===== src/rtl/addsub_pkg.sv =====
// Shared types and constants for the slice-serial adder/subtractor.
package addsub_pkg;
  typedef enum logic [1:0] {IDLE, RUN, DONE} addsub_state_t;
  localparam int SLICE_W = 4;
endpackage


===== src/rtl/addsub_slice4.sv =====
// 4-bit combinational add slice with full lookahead carries from cin.
module addsub_slice4
  import addsub_pkg::*;
(
  input  logic [SLICE_W-1:0] i_a4,
  input  logic [SLICE_W-1:0] i_b4,
  input  logic               i_cin,
  output logic [SLICE_W-1:0] o_sum4,
  output logic [SLICE_W-1:0] o_c
);
  logic [SLICE_W-1:0] w_g, w_p;

  assign w_g = i_a4 & i_b4;
  assign w_p = i_a4 ^ i_b4;

  assign o_c[0] = w_g[0] | (w_p[0] & i_cin);
  assign o_c[1] = w_g[1] | (w_p[1] & w_g[0]) | (w_p[1] & w_p[0] & i_cin);
  assign o_c[2] = w_g[2] | (w_p[2] & w_g[1]) | (w_p[2] & w_p[1] & w_g[0])
                | (w_p[2] & w_p[1] & w_p[0] & i_cin);
  assign o_c[3] = w_g[3] | (w_p[3] & w_g[2]) | (w_p[3] & w_p[2] & w_g[1])
                | (w_p[3] & w_p[2] & w_p[1] & w_g[0])
                | (w_p[3] & w_p[2] & w_p[1] & w_p[0] & i_cin);

  assign o_sum4 = w_p ^ {o_c[2:0], i_cin};
endmodule


===== src/rtl/block_serial_addsub.sv =====
// WIDTH-bit add/sub that walks one 4-bit slice per cycle, LSB first,
// with the inter-slice carry held in a register.
module block_serial_addsub
  import addsub_pkg::*;
#(
  parameter int WIDTH = 32
) (
  input  logic             clk,
  input  logic             rst,
  input  logic             in_valid,
  output logic             in_ready,
  input  logic [WIDTH-1:0] a,
  input  logic [WIDTH-1:0] b,
  input  logic             sub,
  output logic             out_valid,
  input  logic             out_ready,
  output logic [WIDTH-1:0] result,
  output logic             carry_out,
  output logic             overflow,
  output logic             zero
);
  localparam int NSLICE = WIDTH / SLICE_W;
  localparam int CNT_W  = (NSLICE > 1) ? $clog2(NSLICE) : 1;

  if ((WIDTH % SLICE_W) != 0 || WIDTH < SLICE_W) begin : g_width_chk
    $error("block_serial_addsub: WIDTH must be a positive multiple of 4");
  end

  addsub_state_t      r_state, w_state_nxt;
  logic [WIDTH-1:0]   r_a, r_b, r_result, w_res_nxt;
  logic               r_carry, r_cout, r_ovf, r_zero;
  logic [CNT_W-1:0]   r_cnt;
  logic [SLICE_W-1:0] w_a4, w_b4, w_sum4, w_c;
  logic               w_last;

  assign w_a4   = r_a[SLICE_W*r_cnt +: SLICE_W];
  assign w_b4   = r_b[SLICE_W*r_cnt +: SLICE_W];
  assign w_last = (r_cnt == CNT_W'(NSLICE - 1));

  addsub_slice4 u_slice (
    .i_a4  (w_a4),
    .i_b4  (w_b4),
    .i_cin (r_carry),
    .o_sum4(w_sum4),
    .o_c   (w_c)
  );

  // Full result as it will look after this cycle's slice write; zero flag uses it.
  always_comb begin
    w_res_nxt = r_result;
    w_res_nxt[SLICE_W*r_cnt +: SLICE_W] = w_sum4;
  end

  always_ff @(posedge clk) begin
    if (rst) r_state <= IDLE;
    else     r_state <= w_state_nxt;
  end

  always_comb begin
    w_state_nxt = r_state;
    case (r_state)
      IDLE:    if (in_valid)  w_state_nxt = RUN;
      RUN:     if (w_last)    w_state_nxt = DONE;
      DONE:    if (out_ready) w_state_nxt = IDLE;
      default:                w_state_nxt = IDLE;
    endcase
  end

  always_comb begin
    in_ready  = (r_state == IDLE);
    out_valid = (r_state == DONE);
  end

  always_ff @(posedge clk) begin
    if (rst) begin
      r_a      <= '0;
      r_b      <= '0;
      r_carry  <= 1'b0;
      r_cnt    <= '0;
      r_result <= '0;
      r_cout   <= 1'b0;
      r_ovf    <= 1'b0;
      r_zero   <= 1'b0;
    end else begin
      case (r_state)
        IDLE: if (in_valid) begin
          r_a     <= a;
          r_b     <= b ^ {WIDTH{sub}};
          r_carry <= sub;
          r_cnt   <= '0;
        end
        RUN: begin
          r_result <= w_res_nxt;
          r_carry  <= w_c[3];
          r_cnt    <= r_cnt + CNT_W'(1);
          if (w_last) begin
            r_ovf  <= w_c[3] ^ w_c[2];
            r_cout <= w_c[3];
            r_zero <= (w_res_nxt == '0);
          end
        end
        default: ;
      endcase
    end
  end

  assign result    = r_result;
  assign carry_out = r_cout;
  assign overflow  = r_ovf;
  assign zero      = r_zero;
endmodule


===== config.mk =====
export PLATFORM = asap7
export DESIGN_NAME = block_serial_addsub
export DESIGN_NICKNAME = d
export VERILOG_FILES = /design/src/rtl/addsub_pkg.sv /design/src/rtl/addsub_slice4.sv /design/src/rtl/block_serial_addsub.sv
export SDC_FILE = /design/constraint.sdc
export NUM_CORES = 1
export LEC_CHECK = 0
export ABC_CLOCK_PERIOD_IN_PS = 810
export CORE_MARGIN = 1
export CORE_UTILIZATION = 60
export CORNER = TC
export CTS_CLUSTER_SIZE = 25
export DETAILED_ROUTE_END_ITERATION = 6
export DONT_BUFFER_PORTS = 1
export PLACE_DENSITY = 0.78
export SLEW_MARGIN = 10
export SYNTH_ARGS = -nofsm -noshare
export SYNTH_HDL_FRONTEND = slang
export SYNTH_SLANG_ARGS = --single-unit

===== constraint.sdc =====
# times in ps, capacitances in fF
create_clock -name clk -period 810 [get_ports clk]
set_clock_uncertainty 5 [all_clocks]
set_input_delay 162 -clock clk [delete_from_list [all_inputs] [get_ports clk]]
set_output_delay 162 -clock clk [all_outputs]
set_load 1 [all_outputs]

===== asap7_excerpts/config.mk =====
# From asap7/config.mk (excerpt)
# The design's config.mk overrides what is set with ?=.
export DONT_USE_CELLS          = *x1p*_ASAP7* *xp*_ASAP7*
export DONT_USE_CELLS          += SDF* ICG*
export MIN_ROUTING_LAYER       ?= M2
export MIN_CLK_ROUTING_LAYER   ?= M4
export MAX_ROUTING_LAYER       ?= M7

===== asap7_excerpts/tech.lef =====
# From asap7/lef/asap7_tech_1x_201209.lef (excerpt)
LAYER M2
  TYPE ROUTING ;
  DIRECTION HORIZONTAL ;
  WIDTH 0.018 ;
  PITCH 0.045 0.036 ;
END M2
LAYER M3
  TYPE ROUTING ;
  DIRECTION VERTICAL ;
  PITCH 0.036 ;
  WIDTH 0.018 ;
END M3
LAYER M4
  TYPE ROUTING ;
  DIRECTION HORIZONTAL ;
  PITCH 0.048 ;
  WIDTH 0.024 ;
END M4
LAYER M5
  TYPE ROUTING ;
  DIRECTION VERTICAL ;
  PITCH 0.048 ;
  WIDTH 0.024 ;
END M5
LAYER M6
  TYPE ROUTING ;
  DIRECTION HORIZONTAL ;
  PITCH 0.064 ;
  WIDTH 0.032 ;
END M6
LAYER M7
  TYPE ROUTING ;
  DIRECTION VERTICAL ;
  PITCH 0.064 ;
  WIDTH 0.032 ;
  TYPE ROUTING ;
  DIRECTION VERTICAL ;
END M7
# From asap7/lef/asap7sc7p5t_28_R_1x_220121a.lef (excerpt)
SITE asap7sc7p5t
  CLASS CORE ;
  SIZE 0.054 BY 0.270 ;
END asap7sc7p5t

===== asap7_excerpts/setRC.tcl =====
# From asap7/setRC.tcl (excerpt)
# kohm/um and fF/um, for estimates until the routed wires are extracted.
set_layer_rc -layer M2 -resistance 4.62311E-02 -capacitance 1.84542E-01
set_layer_rc -layer M3 -resistance 3.63251E-02 -capacitance 1.53955E-01
set_layer_rc -layer M4 -resistance 2.03083E-02 -capacitance 1.89434E-01
set_layer_rc -layer M5 -resistance 1.93005E-02 -capacitance 1.71593E-01
set_layer_rc -layer M6 -resistance 1.18619E-02 -capacitance 1.76146E-01
set_layer_rc -layer M7 -resistance 1.25311E-02 -capacitance 1.47030E-01
set_wire_rc -signal -resistance 3.23151E-02 -capacitance 1.73323E-01
set_wire_rc -clock -resistance 5.13971E-02 -capacitance 1.44549E-01

===== asap7_excerpts/cells.lib =====
/* An excerpt, not the whole library; the values are those that the flow read. It holds, for a
   selection of cell families, the type with the most total area after synthesis of the first run.
   It also covers part of the worst setup path after synthesis of the first run. Delay tables are
   given for some arcs of that path, cut to the rows and columns near its slews and loads. Of an
   arc's conditions, only those that set its delay on the path are kept. Units and nominal
   conditions, the same in each file, are given once. Other cells, attributes and tables are
   omitted. */
/* asap7/lib/NLDM/asap7sc7p5t_AO_RVT_TT_nldm_211120.lib.gz */
library (asap7sc7p5t_AO_RVT_TT_nldm_211120) {
  delay_model : table_lookup;
  capacitive_load_unit (1,ff);
  leakage_power_unit : "1pW";
  time_unit : "1ps";
  voltage_unit : "1V";
  input_threshold_pct_fall : 50;
  input_threshold_pct_rise : 50;
  nom_temperature : 25;
  nom_voltage : 0.7;
  output_threshold_pct_fall : 50;
  output_threshold_pct_rise : 50;
  slew_lower_threshold_pct_fall : 10;
  slew_lower_threshold_pct_rise : 10;
  slew_upper_threshold_pct_fall : 90;
  slew_upper_threshold_pct_rise : 90;
  operating_conditions (PVT_0P7V_25C) {
    process : 1;
    temperature : 25;
    voltage : 0.7;
  }
  lu_table_template (delay_template_7x7_x1) {
    variable_1 : input_net_transition;
    variable_2 : total_output_net_capacitance;
  }
  cell (AO21x1_ASAP7_75t_R) {
    area : 0.08748;
    pin (Y) {
      direction : output;
      function : "(A1 * A2) + (B)";
      max_capacitance : 46.08;
      timing () {
        related_pin : "A2";
        timing_sense : positive_unate;
        timing_type : combinational;
        cell_rise (delay_template_7x7_x1) {
          index_1 ("10, 20, 40");
          index_2 ("0.72, 1.44");
          values ( \
            "18.3292, 21.6238", \
            "21.2231, 24.5057", \
            "25.2341, 28.6033" \
          );
        }
      }
    }
    pin (A1) {
      direction : input;
      capacitance : 0.556025;
      rise_capacitance : 0.556025;
      fall_capacitance : 0.547479;
    }
    pin (A2) {
      direction : input;
      capacitance : 0.57002;
      rise_capacitance : 0.57002;
      fall_capacitance : 0.56961;
    }
    pin (B) {
      direction : input;
      capacitance : 0.570737;
      rise_capacitance : 0.56451;
      fall_capacitance : 0.570737;
    }
  }
}
/* asap7/lib/NLDM/asap7sc7p5t_INVBUF_RVT_TT_nldm_220122.lib.gz */
library (asap7sc7p5t_INVBUF_RVT_TT_nldm_211120) {
  lu_table_template (delay_template_7x7_x1) {
    variable_1 : input_net_transition;
    variable_2 : total_output_net_capacitance;
  }
  cell (BUFx3_ASAP7_75t_R) {
    area : 0.08748;
    pin (Y) {
      direction : output;
      function : "A";
      max_capacitance : 92.16;
      timing () {
        related_pin : "A";
        timing_sense : positive_unate;
        timing_type : combinational;
        cell_fall (delay_template_7x7_x1) {
          index_1 ("40, 80, 160");
          index_2 ("2.88, 5.76, 11.52, 23.04");
          values ( \
            "30.5576, 34.4179, 41.1153, 53.6814", \
            "39.3076, 43.3931, 50.3196, 63.009", \
            "51.374, 55.7983, 62.9923, 75.8811" \
          );
        }
      }
    }
    pin (A) {
      direction : input;
      capacitance : 0.62959;
      rise_capacitance : 0.62959;
      fall_capacitance : 0.629566;
    }
  }
  cell (INVx1_ASAP7_75t_R) {
    area : 0.04374;
    pin (Y) {
      direction : output;
      function : "!A";
      max_capacitance : 46.08;
      timing () {
        related_pin : "A";
        timing_sense : negative_unate;
        timing_type : combinational;
        cell_rise (delay_template_7x7_x1) {
          index_1 ("10, 20, 40");
          index_2 ("1.44, 2.88");
          values ( \
            "11.6159, 17.3129", \
            "15.2686, 21.1646", \
            "20.6986, 28.2361" \
          );
        }
      }
    }
    pin (A) {
      direction : input;
      capacitance : 0.619928;
      rise_capacitance : 0.619928;
      fall_capacitance : 0.619647;
    }
  }
}
/* asap7/lib/NLDM/asap7sc7p5t_OA_RVT_TT_nldm_211120.lib.gz */
library (asap7sc7p5t_OA_RVT_TT_nldm_211120) {
  lu_table_template (delay_template_7x7_x1) {
    variable_1 : input_net_transition;
    variable_2 : total_output_net_capacitance;
  }
  cell (OA211x2_ASAP7_75t_R) {
    area : 0.11664;
    leakage_power () {
      value : 158.446;
    }
    pin (Y) {
      direction : output;
      function : "(A1 * B * C) + (A2 * B * C)";
      max_capacitance : 92.16;
      timing () {
        related_pin : "B";
        timing_sense : positive_unate;
        timing_type : combinational;
        when : "(A1 * A2 * C)";
        cell_fall (delay_template_7x7_x1) {
          index_1 ("5, 10");
          index_2 ("1.44, 2.88");
          values ( \
            "35.09, 39.0991", \
            "36.8354, 40.8781" \
          );
        }
      }
    }
    pin (A1) {
      direction : input;
      capacitance : 0.488092;
      rise_capacitance : 0.483123;
      fall_capacitance : 0.488092;
    }
    pin (A2) {
      direction : input;
      capacitance : 0.516908;
      rise_capacitance : 0.516651;
      fall_capacitance : 0.516908;
    }
    pin (B) {
      direction : input;
      capacitance : 0.393812;
      rise_capacitance : 0.393812;
      fall_capacitance : 0.387549;
    }
    pin (C) {
      direction : input;
      capacitance : 0.404454;
      rise_capacitance : 0.404454;
      fall_capacitance : 0.395856;
    }
  }
}
/* asap7/lib/NLDM/asap7sc7p5t_SEQ_RVT_TT_nldm_220123.lib */
library (asap7sc7p5t_SEQ_RVT_TT_nldm_220123) {
  lu_table_template (delay_template_7x7) {
    variable_1 : input_net_transition;
    variable_2 : total_output_net_capacitance;
  }
  cell (DFFHQNx1_ASAP7_75t_R) {
    area : 0.2916;
    leakage_power () {
      value : 229.737;
    }
    pin (QN) {
      direction : output;
      function : "IQN";
      max_capacitance : 46.08;
      timing () {
        related_pin : "CLK";
        timing_sense : non_unate;
        timing_type : rising_edge;
        cell_fall (delay_template_7x7) {
          index_1 ("5, 10, 20");
          index_2 ("2.88, 5.76");
          values ( \
            "58.9449, 71.3712", \
            "60.6831, 73.1098", \
            "63.9543, 76.3841" \
          );
        }
      }
    }
    pin (CLK) {
      direction : input;
      capacitance : 0.474736;
      rise_capacitance : 0.474467;
      fall_capacitance : 0.474736;
    }
    pin (D) {
      direction : input;
      capacitance : 0.558822;
      rise_capacitance : 0.558822;
      fall_capacitance : 0.555706;
    }
    ff (IQN,IQNN) {
      clocked_on : "CLK";
      next_state : "!D";
    }
  }
}
/* asap7/lib/NLDM/asap7sc7p5t_SIMPLE_RVT_TT_nldm_211120.lib.gz */
library (asap7sc7p5t_SIMPLE_RVT_TT_nldm_211120) {
  lu_table_template (delay_template_7x7_x1) {
    variable_1 : input_net_transition;
    variable_2 : total_output_net_capacitance;
  }
  cell (AND5x1_ASAP7_75t_R) {
    area : 0.11664;
    pin (Y) {
      direction : output;
      function : "(A * B * C * D * E)";
      max_capacitance : 368.64;
      timing () {
        related_pin : "B";
        timing_sense : positive_unate;
        timing_type : combinational;
        cell_rise (delay_template_7x7_x1) {
          index_1 ("10, 20");
          index_2 ("5.76, 11.52");
          values ( \
            "58.3083, 81.8358", \
            "60.5569, 84.0896" \
          );
        }
      }
    }
    pin (A) {
      direction : input;
      capacitance : 0.515454;
      rise_capacitance : 0.513543;
      fall_capacitance : 0.515454;
    }
    pin (B) {
      direction : input;
      capacitance : 0.467662;
      rise_capacitance : 0.467662;
      fall_capacitance : 0.45698;
    }
    pin (C) {
      direction : input;
      capacitance : 0.466734;
      rise_capacitance : 0.466734;
      fall_capacitance : 0.454886;
    }
    pin (D) {
      direction : input;
      capacitance : 0.468173;
      rise_capacitance : 0.468173;
      fall_capacitance : 0.455267;
    }
    pin (E) {
      direction : input;
      capacitance : 0.505024;
      rise_capacitance : 0.505024;
      fall_capacitance : 0.491115;
    }
  }
  cell (FAx1_ASAP7_75t_R) {
    area : 0.20412;
    pin (CON) {
      direction : output;
      function : "(!A * !B) + (!A * !CI) + (!B * !CI)";
      max_capacitance : 46.08;
    }
    pin (SN) {
      direction : output;
      function : "(A * B * !CI) + (A * !B * CI) + (!A * B * CI) + (!A * !B * !CI)";
      max_capacitance : 46.08;
      timing () {
        related_pin : "CI";
        timing_sense : positive_unate;
        timing_type : combinational;
        when : "(A * !B)";
        cell_rise (delay_template_7x7_x1) {
          index_1 ("20, 40, 80");
          index_2 ("1.44, 2.88, 5.76");
          values ( \
            "51.8091, 77.2825, 128.524", \
            "57.8318, 83.7153, 134.337", \
            "67.8266, 96.0809, 147.543" \
          );
        }
      }
    }
    pin (A) {
      direction : input;
      capacitance : 1.82696;
      rise_capacitance : 1.82329;
      fall_capacitance : 1.82696;
    }
    pin (B) {
      direction : input;
      capacitance : 1.99671;
      rise_capacitance : 1.99586;
      fall_capacitance : 1.99671;
    }
    pin (CI) {
      direction : input;
      capacitance : 1.49446;
      rise_capacitance : 1.4923;
      fall_capacitance : 1.49446;
    }
  }
  cell (NAND2x1_ASAP7_75t_R) {
    area : 0.08748;
    leakage_power () {
      value : 91.2355;
    }
    pin (Y) {
      direction : output;
      function : "(!A) + (!B)";
      max_capacitance : 46.08;
    }
    pin (A) {
      direction : input;
      capacitance : 0.990183;
      rise_capacitance : 0.990183;
      fall_capacitance : 0.953971;
    }
    pin (B) {
      direction : input;
      capacitance : 0.990331;
      rise_capacitance : 0.988843;
      fall_capacitance : 0.990331;
    }
  }
}

Cells and area after synthesis of the first run, for the excerpt's cell types:

Cells by type
* DFFHQNx1: number 105, total area 30.618 um2
* OA211x2: number 111, total area 12.947 um2
* NAND2x1: number 78, total area 6.823 um2
* AO21x1: number 63, total area 5.511 um2
* INVx1: number 62, total area 2.712 um2
* AND5x1: number 4, total area 0.467 um2
* FAx1: number 2, total area 0.408 um2
* BUFx3: number 1, total area 0.087 um2
* other types (32): number 202, total area 22.322 um2
* total: number 628, total area 81.896 um2

Slew, load and delay along the worst setup path after synthesis of the first run:

OpenSTA, ideal clock, no wires.

* kind: register to register
* clock arrival at the launching flip-flop: 0.0 ps

Arc by arc
* DFFHQNx1: arc CLK->QN, edge in and out rise->fall, input transition 0.0 ps, fanout 6, load capacitance 4.93 fF, cell delay 66.0 ps, output arrival 66.0 ps
* BUFx3: arc A->Y, edge in and out fall->fall, input transition 47.9 ps, fanout 10, load capacitance 7.16 fF, cell delay 37.8 ps, output arrival 103.9 ps
* BUFx2: arc A->Y, edge in and out fall->fall, input transition 21.5 ps, fanout 10, load capacitance 6.64 fF, cell delay 34.0 ps, output arrival 137.9 ps
* OR2x2: arc A->Y, edge in and out fall->fall, input transition 26.6 ps, fanout 2, load capacitance 1.12 fF, cell delay 28.1 ps, output arrival 165.9 ps
* OA22x2: arc A2->Y, edge in and out fall->fall, input transition 10.4 ps, fanout 1, load capacitance 0.39 fF, cell delay 23.5 ps, output arrival 189.4 ps
* OA211x2: arc B->Y, edge in and out fall->fall, input transition 8.5 ps, fanout 1, load capacitance 1.00 fF, cell delay 35.1 ps, output arrival 224.5 ps
* NOR2x1: arc A->Y, edge in and out fall->rise, input transition 14.1 ps, fanout 1, load capacitance 1.49 fF, cell delay 15.3 ps, output arrival 239.8 ps
* FAx1: arc CI->CON, edge in and out rise->fall, input transition 18.6 ps, fanout 1, load capacitance 0.62 fF, cell delay 17.9 ps, output arrival 257.6 ps
* INVx1: arc A->Y, edge in and out fall->rise, input transition 24.0 ps, fanout 2, load capacitance 2.09 fF, cell delay 19.2 ps, output arrival 276.8 ps
* FAx1: arc CI->SN, edge in and out rise->rise, input transition 23.9 ps, fanout 5, load capacitance 2.48 fF, cell delay 71.5 ps, output arrival 348.3 ps
* AND2x2: arc A->Y, edge in and out rise->rise, input transition 80.2 ps, fanout 2, load capacitance 1.14 fF, cell delay 31.7 ps, output arrival 380.0 ps
* AO21x1: arc A2->Y, edge in and out rise->rise, input transition 13.5 ps, fanout 1, load capacitance 0.55 fF, cell delay 18.6 ps, output arrival 398.6 ps
* AND4x1: arc B->Y, edge in and out rise->rise, input transition 10.0 ps, fanout 1, load capacitance 0.47 fF, cell delay 27.6 ps, output arrival 426.2 ps
* AND5x1: arc B->Y, edge in and out rise->rise, input transition 12.5 ps, fanout 1, load capacitance 0.47 fF, cell delay 37.3 ps, output arrival 463.5 ps
* AND5x1: arc D->Y, edge in and out rise->rise, input transition 14.6 ps, fanout 1, load capacitance 0.49 fF, cell delay 40.5 ps, output arrival 504.0 ps
* AO33x2: arc B3->Y, edge in and out rise->rise, input transition 14.8 ps, fanout 1, load capacitance 0.56 fF, cell delay 28.7 ps, output arrival 532.7 ps

* arrival time: 532.7 ps
* required time: 784.6 ps
* setup slack: 251.8 ps

==> summary.txt, run 1 <==
Worst hold path
  • Hold Startpoint: zero$_SDFFE_PP0P_
  • HP Class: flop to flop
  • Hold Path Depth: 2
  • Hold path endpoint: zero$_SDFFE_PP0P_

Logic synthesis
  • Synth Cell Area: 81.9 um^2
  • Seq cells post-synth: 105
  • Syn Inst Count: 628
  • Warnings, synthesis: 1
  • Netlist cell types: 40
  • Seq/Total Area, Yosys: 37.4%
  • Syn Nets: 699
  • Post-synthesis average cell area: 0.130 um^2

Setup path
  • RR Endpoint: zero$_SDFFE_PP0P_
  • WP data required: 860 ps
  • Arrival @ worst endpoint: 710 ps
  • Crit path from: r_cnt[1]$_SDFFE_PP0P_
  • Register-to-register path setup slack: 150 ps
  • CP startpoint kind: flop
  • WS Path Type: flop to flop
  • FF-to-FF path depth: 14
  • Worst reg2reg path startpoint: r_cnt[1]$_SDFFE_PP0P_
  • CP Max Fanout: 25
  • CP Capture Type: flop

Power
  • Leakage: 72.2 nW
  • Pwr Density: 4060 mW/mm^2
  • Switching power: 0.0000925 W
  • Peak VDD IR: 1.66 mV
  • Sequential share of power: 51.2%
  • Pint: 0.000243 W
  • Clock power share: 27.7%
  • Switch share: 27.6%
  • Comb pwr share: 21.1%

STA
  • Unrepaired setup endpoints after global routing: no
  • Slew HR: 34.1%
  • Tmin final: 660 ps
  • Setup tns final: 0 ps
  • Slew Viols, Final: 0
  • Max frequency: 1520 MHz
  • Worst slew pin tran: 211 ps
  • Fin crit share: 81.4%
  • Final Hold Fails: 0
  • Final setup viols: 0

Clock network
  • CTS Buf Count: 9
  • H-tree levels: 3
  • Clock net sink count: 105
  • Root buffer cell: BUFx4
  • Worst skew pair latency: 67 ps
  • Clock buffer depth: 2
  • Post_cts resized: 0
  • Worst-path clk slew: 30 ps
  • CTS tree: built
  • Hold buffers post-CTS: 0
  • Postcts setup bufs: 0

GRT
  • Largest net degree at the start of global routing: 71
  • First-pass GRT wire length: 2600 um
  • Vias in the first global route: 5044
  • All-Layer GR Usage: 10.7%
  • Total gr overflow: 0

Place
  • GPL Wtd Cong: 0.601
  • Post-DP HPWL: 1220 um
  • # port buffers: 0

Floorplanning
  • # IOs: 106
  • Core area: 132 um^2
  • Die X-Extent: 13.7 um
  • Initial Util: 62.2%
  • DIE AREA: 187 um^2
  • Die Span Y: 13.7 um
  • Row count: 42

Route
  • DRC viols: 0
  • First-pass DRT Iterations: 4
  • Drt wl/cell: 2.45 um
  • Final antenna-violating net count: 0
  • Initial drt markers: 171
  • Vias per cell: 8.25
  • Vias: 5624
  • Final WL: 1670 um

Layout
  • Register area: 30.6 um^2
  • Area Growth Syn to Fin: 0.961%
  • Core Util, Final: 62.8%
  • Most frequent cells in the layout: 111 x OA211x2, 105 x DFFHQNx1, 78 x NAND2x1
  • Area of the multi-input gates: 44.4 um^2
  • Commonest non-fill, non-tap cell in the layout: OA211x2
  • Ant diodes: 0
  • Final nets: 664
  • # fillers: 694
  • Share of layout cells above drive strength 1: 39.0%

Run status
  • Status: finished, final reports clean

Run
  • Max cap viols: 0
worst max-delay path, stage by stage, from the launching register on:
cell and delay (ps):
DFFHQNx1 143, INVx4 52, NAND2x1 44, OA22x2 34
OA211x2 28, AOI21x1 15, FAx1 30, INVx1 20
FAx1 81, AND2x2 34, AO21x1 20, AND4x1 30
AND5x1 38, AND5x1 41, AO33x2 29
worst max path at each step:
| stage | end | slack [ps] |
|---|---|---|
| finish | zero$_SDFFE_PP0P_ | 150 |
| floorplan | zero$_SDFFE_PP0P_ | 252 |
| detailed placement | zero$_SDFFE_PP0P_ | 156 |
| CTS | zero$_SDFFE_PP0P_ | 154 |
| global placement | zero$_SDFFE_PP0P_ | 167 |
| global route | zero$_SDFFE_PP0P_ | 128 |
synth_stat cells, drive strengths merged:
library cell / count / area, um^2
DFFHQN: 105 / 30.6
XNOR2: 3 / 0.481
NAND2: 79 / 6.97
INV: 65 / 2.93
OA222: 2 / 0.350
BUF: 50 / 3.99
AO221: 5 / 0.729
OR3: 9 / 0.787
AO21: 63 / 5.51
AND3: 12 / 1.06
AOI22: 1 / 0.146
AND4: 5 / 0.525
OR2: 5 / 0.437
AO22: 1 / 0.131
MAJ: 3 / 0.394
XOR2: 34 / 5.45
AO33: 3 / 0.437
FA: 2 / 0.408
OA31: 1 / 0.219
NOR3: 1 / 0.160
OA211: 111 / 12.9
OA21: 10 / 1.02
OA22: 7 / 1.02
AND2: 26 / 2.27
AO211: 1 / 0.233
OAI21: 2 / 0.233
AND5: 4 / 0.467
AOI211: 2 / 0.350
AO32: 4 / 0.467
NOR2: 9 / 0.787
AOI21: 3 / 0.350
stage by stage:
stage	power [W]	instances	setup WS, ps	hold WS [ps]	area, um^2
after detailed placement	0.000248	666	156	73.7	80.7
after CTS	0.000335	682	154	73.1	82.7
final	0.000335	682	150	71.9	82.7
after global placement	0.000248	666	167	72.9	80.7
after global routing	0.000344	682	128	70.9	82.7
after floorplan	0.000243	628	252	68.6	81.9
power by group through the flow:
stage	logic [W]	clock network, W	registers, W
finish	0.0000708	0.0000928	0.000172
global route	0.0000739	0.0000977	0.000172
global placement	0.0000693	0	0.000178
floorplan	0.0000677	0	0.000176
detailed placement	0.0000701	0	0.000178
CTS	0.0000703	0.0000933	0.000172
flip-flops by register name (all words and copies together) (netlist names):
name       flops
r_cnt          3
result        32
overflow       1
r_b           32
r_carry        1
r_a           32
carry_out      1
r_state        2
zero           1
layer usage:
| layer | track usage [%] | part of all wire, % | routed length [um] |
|---|---|---|---|
| M2 | 25.0 | 39 | 648 |
| M3 | 19.9 | 47 | 779 |
| M4 | 3.54 | 9.9 | 165 |
| M5 | 4.10 | 4.6 | 77 |
| M6 | 0 | 0 | 0 |
| M7 | 0 | 0 | 0 |
final cells by class:
cell class | count | area share [%]
inverters | 65 | 3.56
multi-input cells | 408 | 53.6
clock buffers | 13 | 2.12
clock inverters | 3 | 0.265
repair buffers | 4 | 0.423
well taps | 84 | 2.96
flip-flops and latches | 105 | 37.0
logic make-up (layout without fill, tap and decap cells):
logic type               count (synthesis)  in the layout  share of synthesized area, %
XOR/XNOR                                37             37                          7.25
AND/OR/NAND/NOR                        150            150                          16.5
adder cells (fa/ha/maj)                  5              5                         0.979
AO/OA/AOI/OAI                          216            216                          29.5
buffers and inverters                  115             85                          8.46
flip-flops                             105            105                          37.4
No activity file was read; power rests on OpenSTA's default activity.
==> run 2, diff against run 1 <==
ABC_AREA = 1   (was unset)
ABC_CLOCK_PERIOD_IN_PS = 571   (was 810)
CORE_UTILIZATION = 58   (was 60)
PLACE_DENSITY = 0.79   (was 0.78)
clock period = 571 ps   (was 810 ps; I/O delays follow)
==> run 2 against run 1 <==
Power is 45% higher; synthesized area grew 11%; clock power increased by 22%; via count up 6.8%; global-route usage shrank 0.34 points; flip-flop and latch count stayed put; critical path type unchanged; largest power group unchanged.
==> summary.txt, run 2 <==
Layout
  • Commonest non-fill, non-tap cell in the layout: INVx1
  • Ant diodes: 0
  • Area Growth Syn to Fin: 1.83%
  • Share of layout cells above drive strength 1: 29.4%
  • Post-route insts no fill: 809
  • Final nets: 783
  • Most frequent cells in the layout: 117 x INVx1, 104 x DFFHQNx1, 87 x OA21x2
  • # fillers: 806

Power
  • Clock power share: 23.2%
  • Switching power: 0.000150 W
  • Pint: 0.000336 W
  • Peak VDD IR: 2.15 mV
  • Pwr Density: 5270 mW/mm^2
  • Sequential share of power: 50.3%
  • Leakage: 77.9 nW
  • Comb pwr share: 26.5%
  • Switch share: 30.9%

Route
  • M3 wire length: 821 um
  • Final antenna-violating net count: 0
  • Vias per cell: 7.42
  • Initial drt markers: 160
  • DRC viols: 0
  • Final WL: 1780 um
  • M2 Routed Length: 675 um
  • Drt wl/cell: 2.20 um
  • Vias: 6005
  • Routed wl M4: 198 um
  • First-pass DRT Iterations: 4
  • Highest Signal Layer: M5

Logic synthesis
  • Most frequent cell after synthesis: INVx1
  • Post-synth ARST share: 0%
  • Top cells by area, synth: DFFHQNx1 34%, OA21x2 9.8%, AOI21x1 8.0%
  • Seq/Total Area, Yosys: 33.7%
  • Syn Inst Count: 728
  • Synth Cell Area: 90.7 um^2
  • Post-synth top cells: 118 x INVx1, 105 x DFFHQNx1, 87 x OA21x2
  • Netlist cell types: 33
  • Primary FF master, synth: DFFHQNx1
  • Warnings, synthesis: 1
  • Top-area cell type share of the netlist area: 33.7%
  • Post-synthesis average cell area: 0.125 um^2
  • Yosys top cell by area: DFFHQNx1
  • Syn Nets: 799
  • Seq cells post-synth: 105

Clock network
  • H-tree levels: 3
  • CTS tree: built
  • Clock net sink count: 105
  • Post_cts resized: 0
  • Worst skew pair latency: 67 ps
  • Worst-path clk slew: 30 ps
  • CTS Buf Count: 9
  • Root buffer cell: BUFx4
  • Clock buffer depth: 2

STA
  • Fin crit share: 94.2%
  • Slew HR: 42.9%
  • Slew Viols, Final: 0
  • Worst slew pin tran: 183 ps
  • Tmin final: 538 ps
  • Hold slack final: 39.9 ps
  • Max frequency: 1860 MHz
  • Final Hold Fails: 0
  • Final setup viols: 0
  • Unrepaired setup endpoints after global routing: no

Setup path
  • CP startpoint kind: flop
  • WS Path Type: flop to flop
  • Register-to-register path setup slack: 33 ps
  • Arrival @ worst endpoint: 598 ps
  • WP data required: 632 ps
  • Worst reg2reg path startpoint: r_cnt[0]$_SDFFE_PP0P_
  • RR Endpoint: zero$_SDFFE_PP0P_
  • CP Capture Type: flop
  • CP Max Fanout: 7
  • FF-to-FF path depth: 19

Floorplanning
  • Die Span Y: 14.5 um
  • Row count: 46
  • # IOs: 106
  • DIE AREA: 210 um^2
  • Die X-Extent: 14.5 um
  • Initial Util: 58.6%
  • Core area: 155 um^2

GRT
  • First-pass GRT wire length: 2780 um
  • Largest net degree at the start of global routing: 55
  • All-Layer GR Usage: 10.4%
  • Total gr overflow: 0
  • Vias in the first global route: 5631

Worst hold path
  • Hold Path Depth: 1
  • Hold Startpoint: rst
  • Hold path endpoint: zero$_SDFFE_PP0P_
  • HP Class: input port to flop

Run
  • Max cap viols: 0

Place
  • # port buffers: 0
  • GPL Wtd Cong: 0.576
  • Post-DP HPWL: 1350 um
  • Post-placement cell count: 790

Run status
  • Status: finished, final reports clean
## run 2: what timing repair did
action	4_1_cts	5_1_grt
hold buffers	0	0
setup endpoints to repair	1	0
hold endpoints to repair	0	0
setup buffers	3	0
## run 2: power groups by stage
stage | Sequential, W | Combinational [W] | Clock, W
2_1_floorplan | 0.000253 | 0.000121 | 0
5_1_grt | 0.000246 | 0.000135 | 0.000120
3_5_place_dp | 0.000254 | 0.000126 | 0
3_3_place_gp | 0.000254 | 0.000125 | 0
6_report | 0.000245 | 0.000129 | 0.000113
4_1_cts | 0.000245 | 0.000129 | 0.000114
## run 2: how the worst max path moves through the flow
stage               cells past startpoint  slack [ps]                  start                 to
global placement                       15          -9  r_cnt[0]$_SDFFE_PP0P_  zero$_SDFFE_PP0P_
CTS                                    19          34  r_cnt[0]$_SDFFE_PP0P_  zero$_SDFFE_PP0P_
finish                                 19          33  r_cnt[0]$_SDFFE_PP0P_  zero$_SDFFE_PP0P_
global route                           19          14  r_cnt[0]$_SDFFE_PP0P_  zero$_SDFFE_PP0P_
detailed placement                     16         -23  r_cnt[0]$_SDFFE_PP0P_  zero$_SDFFE_PP0P_
floorplan                              21          12  r_cnt[0]$_SDFFE_PP0P_  zero$_SDFFE_PP0P_
## run 2: per-stage QoR
step,cell area [um^2],total power [W],utilization (%),setup TNS (ps),worst slack (ps)
2_1_floorplan,90.7,0.000374,-,0,11.7
3_3_place_gp,90.6,0.000379,58.5,-9.32,-9.32
3_5_place_dp,90.6,0.000380,58.5,-22.5,-22.5
4_1_cts,92.4,0.000488,59.6,0,33.7
5_1_grt,92.4,0.000500,59.6,0,13.9
6_report,92.4,0.000487,59.6,0,33.2
## run 2: logic make-up after synthesis
kind of cell,share of synthesized area [%]
compound gates,32.8
buf+inv,11.1
simple gates,15.5
flops,33.7
xor+xnor,6.36
fa+ha+maj,0.450
## run 2: critical path, stage by stage, from the launching register on
cell	delay, ps
DFFHQNx2	92
INVx8	15
NOR2x2	18
AO22x1	31
AO221x1	32
AO21x1	28
FAx1	29
INVx1	20
FAx1	60
BUFx3	37
NAND2x1	16
OA21x2	27
NOR2x1	10
AND4x1	20
NAND3x1	15
NOR2x1	14
NAND2x1	14
NOR3x1	16
NAND3x1	22
AOI21x1	12
## run 2: cell type report
cell class / count / area (um^2) / area share [%]
multi-input combinational: 453 / 50.0 / 54.1
timing repair buffer: 22 / 1.98 / 2.15
clock inverter: 2 / 0.146 / 0.158
inverter: 121 / 5.51 / 5.96
sequential: 105 / 30.6 / 33.1
tap: 92 / 2.68 / 2.90
clock buffer: 14 / 1.41 / 1.53
## run 2: metal layers
metal,vias up,GRT usage (%)
M7,-,0
M6,0,0
M5,0,3.70
M4,65,3.87
M3,373,19.6
M2,3238,23.6
M1,2329,-
==> run 3, diff against run 2 <==
SETUP_SLACK_MARGIN = 40.0   (was unset)
==> run 3 against run 2 <==
Sequential power hardly changed; first-iteration DRC count fell by 20%; routed wire length is 1.7% lower; sequential share of layout area fell by 0.34 points; fmax down 0.19%; worst hold slack lost 4.0 ps; critical endpoint unchanged; final cell count is 0.87% higher.
==> summary.txt, run 3 (synthesis results as in run 2) <==
Floorplanning
  • Die X-Extent: 14.5 um
  • DIE AREA: 210 um^2
  • # IOs: 106
  • Row count: 46
  • Core area: 155 um^2
  • Die Span Y: 14.5 um
  • Initial Util: 58.6%

Run
  • Max cap viols: 0

Power
  • Switch share: 30.1%
  • Pint: 0.000351 W
  • Leakage: 79.8 nW
  • Switching power: 0.000151 W
  • Clock power share: 25.3%
  • Sequential share of power: 48.8%
  • Peak VDD IR: 1.59 mV
  • Comb pwr share: 25.9%
  • Pwr Density: 5380 mW/mm^2

STA
  • Final Hold Fails: 0
  • Final setup viols: 0
  • Unrepaired setup endpoints after global routing: yes
  • Tmin final: 539 ps
  • Slew Viols, Final: 0
  • Max frequency: 1860 MHz
  • Hold slack final: 35.9 ps
  • Slew HR: 33.9%
  • Worst slew pin tran: 212 ps
  • Fin crit share: 94.4%

GRT
  • Largest net degree at the start of global routing: 49
  • Total gr overflow: 0
  • Vias in the first global route: 5575
  • All-Layer GR Usage: 10.2%
  • First-pass GRT wire length: 2760 um

Layout
  • Area of the multi-input gates: 50.1 um^2
  • Most frequent cells in the layout: 116 x INVx1, 104 x DFFHQNx1, 87 x OA21x2
  • Register area: 30.6 um^2
  • Commonest non-fill, non-tap cell in the layout: INVx1
  • Ant diodes: 0
  • Area Growth Syn to Fin: 2.88%
  • Final nets: 790
  • Share of layout cells above drive strength 1: 30.4%
  • # fillers: 777
  • Core Util, Final: 60.3%

Worst hold path
  • Hold Startpoint: rst
  • Hold path endpoint: zero$_SDFFE_PP0P_
  • Hold Path Depth: 1
  • HP Class: input port to flop

Setup path
  • Worst reg2reg path startpoint: r_cnt[0]$_SDFFE_PP0P_
  • CP Capture Type: flop
  • CP startpoint kind: flop
  • WP data required: 631 ps
  • FF-to-FF path depth: 19
  • CP Max Fanout: 6
  • Register-to-register path setup slack: 32 ps
  • Arrival @ worst endpoint: 599 ps
  • RR Endpoint: zero$_SDFFE_PP0P_
  • WS Path Type: flop to flop

Route
  • Drt wl/cell: 2.14 um
  • Final antenna-violating net count: 0
  • Vias: 6028
  • DRC viols: 0
  • Initial drt markers: 128
  • Vias per cell: 7.39
  • First-pass DRT Iterations: 4
  • Final WL: 1750 um

Clock network
  • Worst-path clk slew: 29 ps
  • Hold buffers post-CTS: 0
  • Clock net sink count: 105
  • Clock buffer depth: 2
  • Root buffer cell: BUFx4
  • Worst skew pair latency: 69 ps
  • H-tree levels: 3
  • CTS Buf Count: 9
  • CTS tree: built

Place
  • # port buffers: 0
  • GPL Wtd Cong: 0.582
  • Post-DP HPWL: 1330 um

Run status
  • Status: finished, final reports clean
==> run 3: cell count changes in the layout (fill, tap and decap cells not counted), sizes merged <==
| cell | change |
|---|---|
| BUF | +8 |
| INV | -1 |
==> run 3: per-stage QoR <==
stage / power (W) / setup WS [ps] / instance area (um^2) / setup TNS, ps / cells
final: 0.000502 / 32.2 / 93.4 / 0 / 816
after global routing: 0.000516 / 19.1 / 93.4 / 0 / 816
after CTS: 0.000502 / 42.0 / 92.9 / 0 / 811
after detailed placement: 0.000382 / -5.30 / 90.9 / -5.30 / 793
after global placement: 0.000380 / 4.73 / 90.9 / 0 / 793
after floorplan: 0.000374 / 29.1 / 90.8 / 0 / 728
==> run 3: routing by layer <==
metal	GRT usage [%]	up-vias	wire length [um]
M1	-	2343	-
M2	23.3	3240	666
M3	19.1	368	810
M4	3.87	77	187
M5	3.89	0	80
M6	0	0	0
M7	0	-	0
==> run 3: cell type report <==
type / count / share of cell area [%]
multi-input combinational: 453 / 53.6
sequential: 105 / 32.8
inverter: 121 / 5.92
tap: 92 / 2.87
timing repair buffer: 29 / 2.78
clock buffer: 15 / 1.92
clock inverter: 1 / 0.0781
==> run 3: worst max-delay path by stage <==
stage                                startpoint                 to  slack [ps]  depth (start not counted)
after floorplan           r_cnt[0]$_SDFFE_PP0P_  zero$_SDFFE_PP0P_          29                         22
after global placement    r_cnt[0]$_SDFFE_PP0P_  zero$_SDFFE_PP0P_           5                         18
after detailed placement  r_cnt[0]$_SDFFE_PP0P_  zero$_SDFFE_PP0P_          -5                         18
after CTS                 r_cnt[1]$_SDFFE_PP0P_  zero$_SDFFE_PP0P_          42                         20
after global routing      r_cnt[0]$_SDFFE_PP0P_  zero$_SDFFE_PP0P_          19                         19
final                     r_cnt[0]$_SDFFE_PP0P_  zero$_SDFFE_PP0P_          32                         19
==> run 3: worst max-delay path, cell delays in order, from the launching register on <==
cell	delay [ps]
DFFHQNx2	88
AND2x2	40
AO22x1	29
OA21x2	23
AO21x1	28
FAx1	35
INVx1	22
FAx1	53
BUFx3	29
INVx2	10
NOR2x1	11
AO21x1	29
NAND2x1	17
NOR3x1	17
NAND3x1	22
NOR2x1	14
NAND2x1	14
NOR3x1	15
NAND3x1	21
AOI21x1	11
==> run 3: repair_timing <==
item                       in CTS  in global routing
setup buffers                   2                  5
gates resized for setup         0                  1
setup endpoints to repair       1                  1
pin swaps                       1                  7
cloned                          0                  0
==> run 3: power groups by stage <==
stage / logic (W) / registers, W / clock network, W
floorplan: 0.000122 / 0.000253 / 0
global placement: 0.000126 / 0.000254 / 0
detailed placement: 0.000127 / 0.000254 / 0
CTS: 0.000129 / 0.000245 / 0.000128
global route: 0.000136 / 0.000246 / 0.000134
finish: 0.000130 / 0.000245 / 0.000127
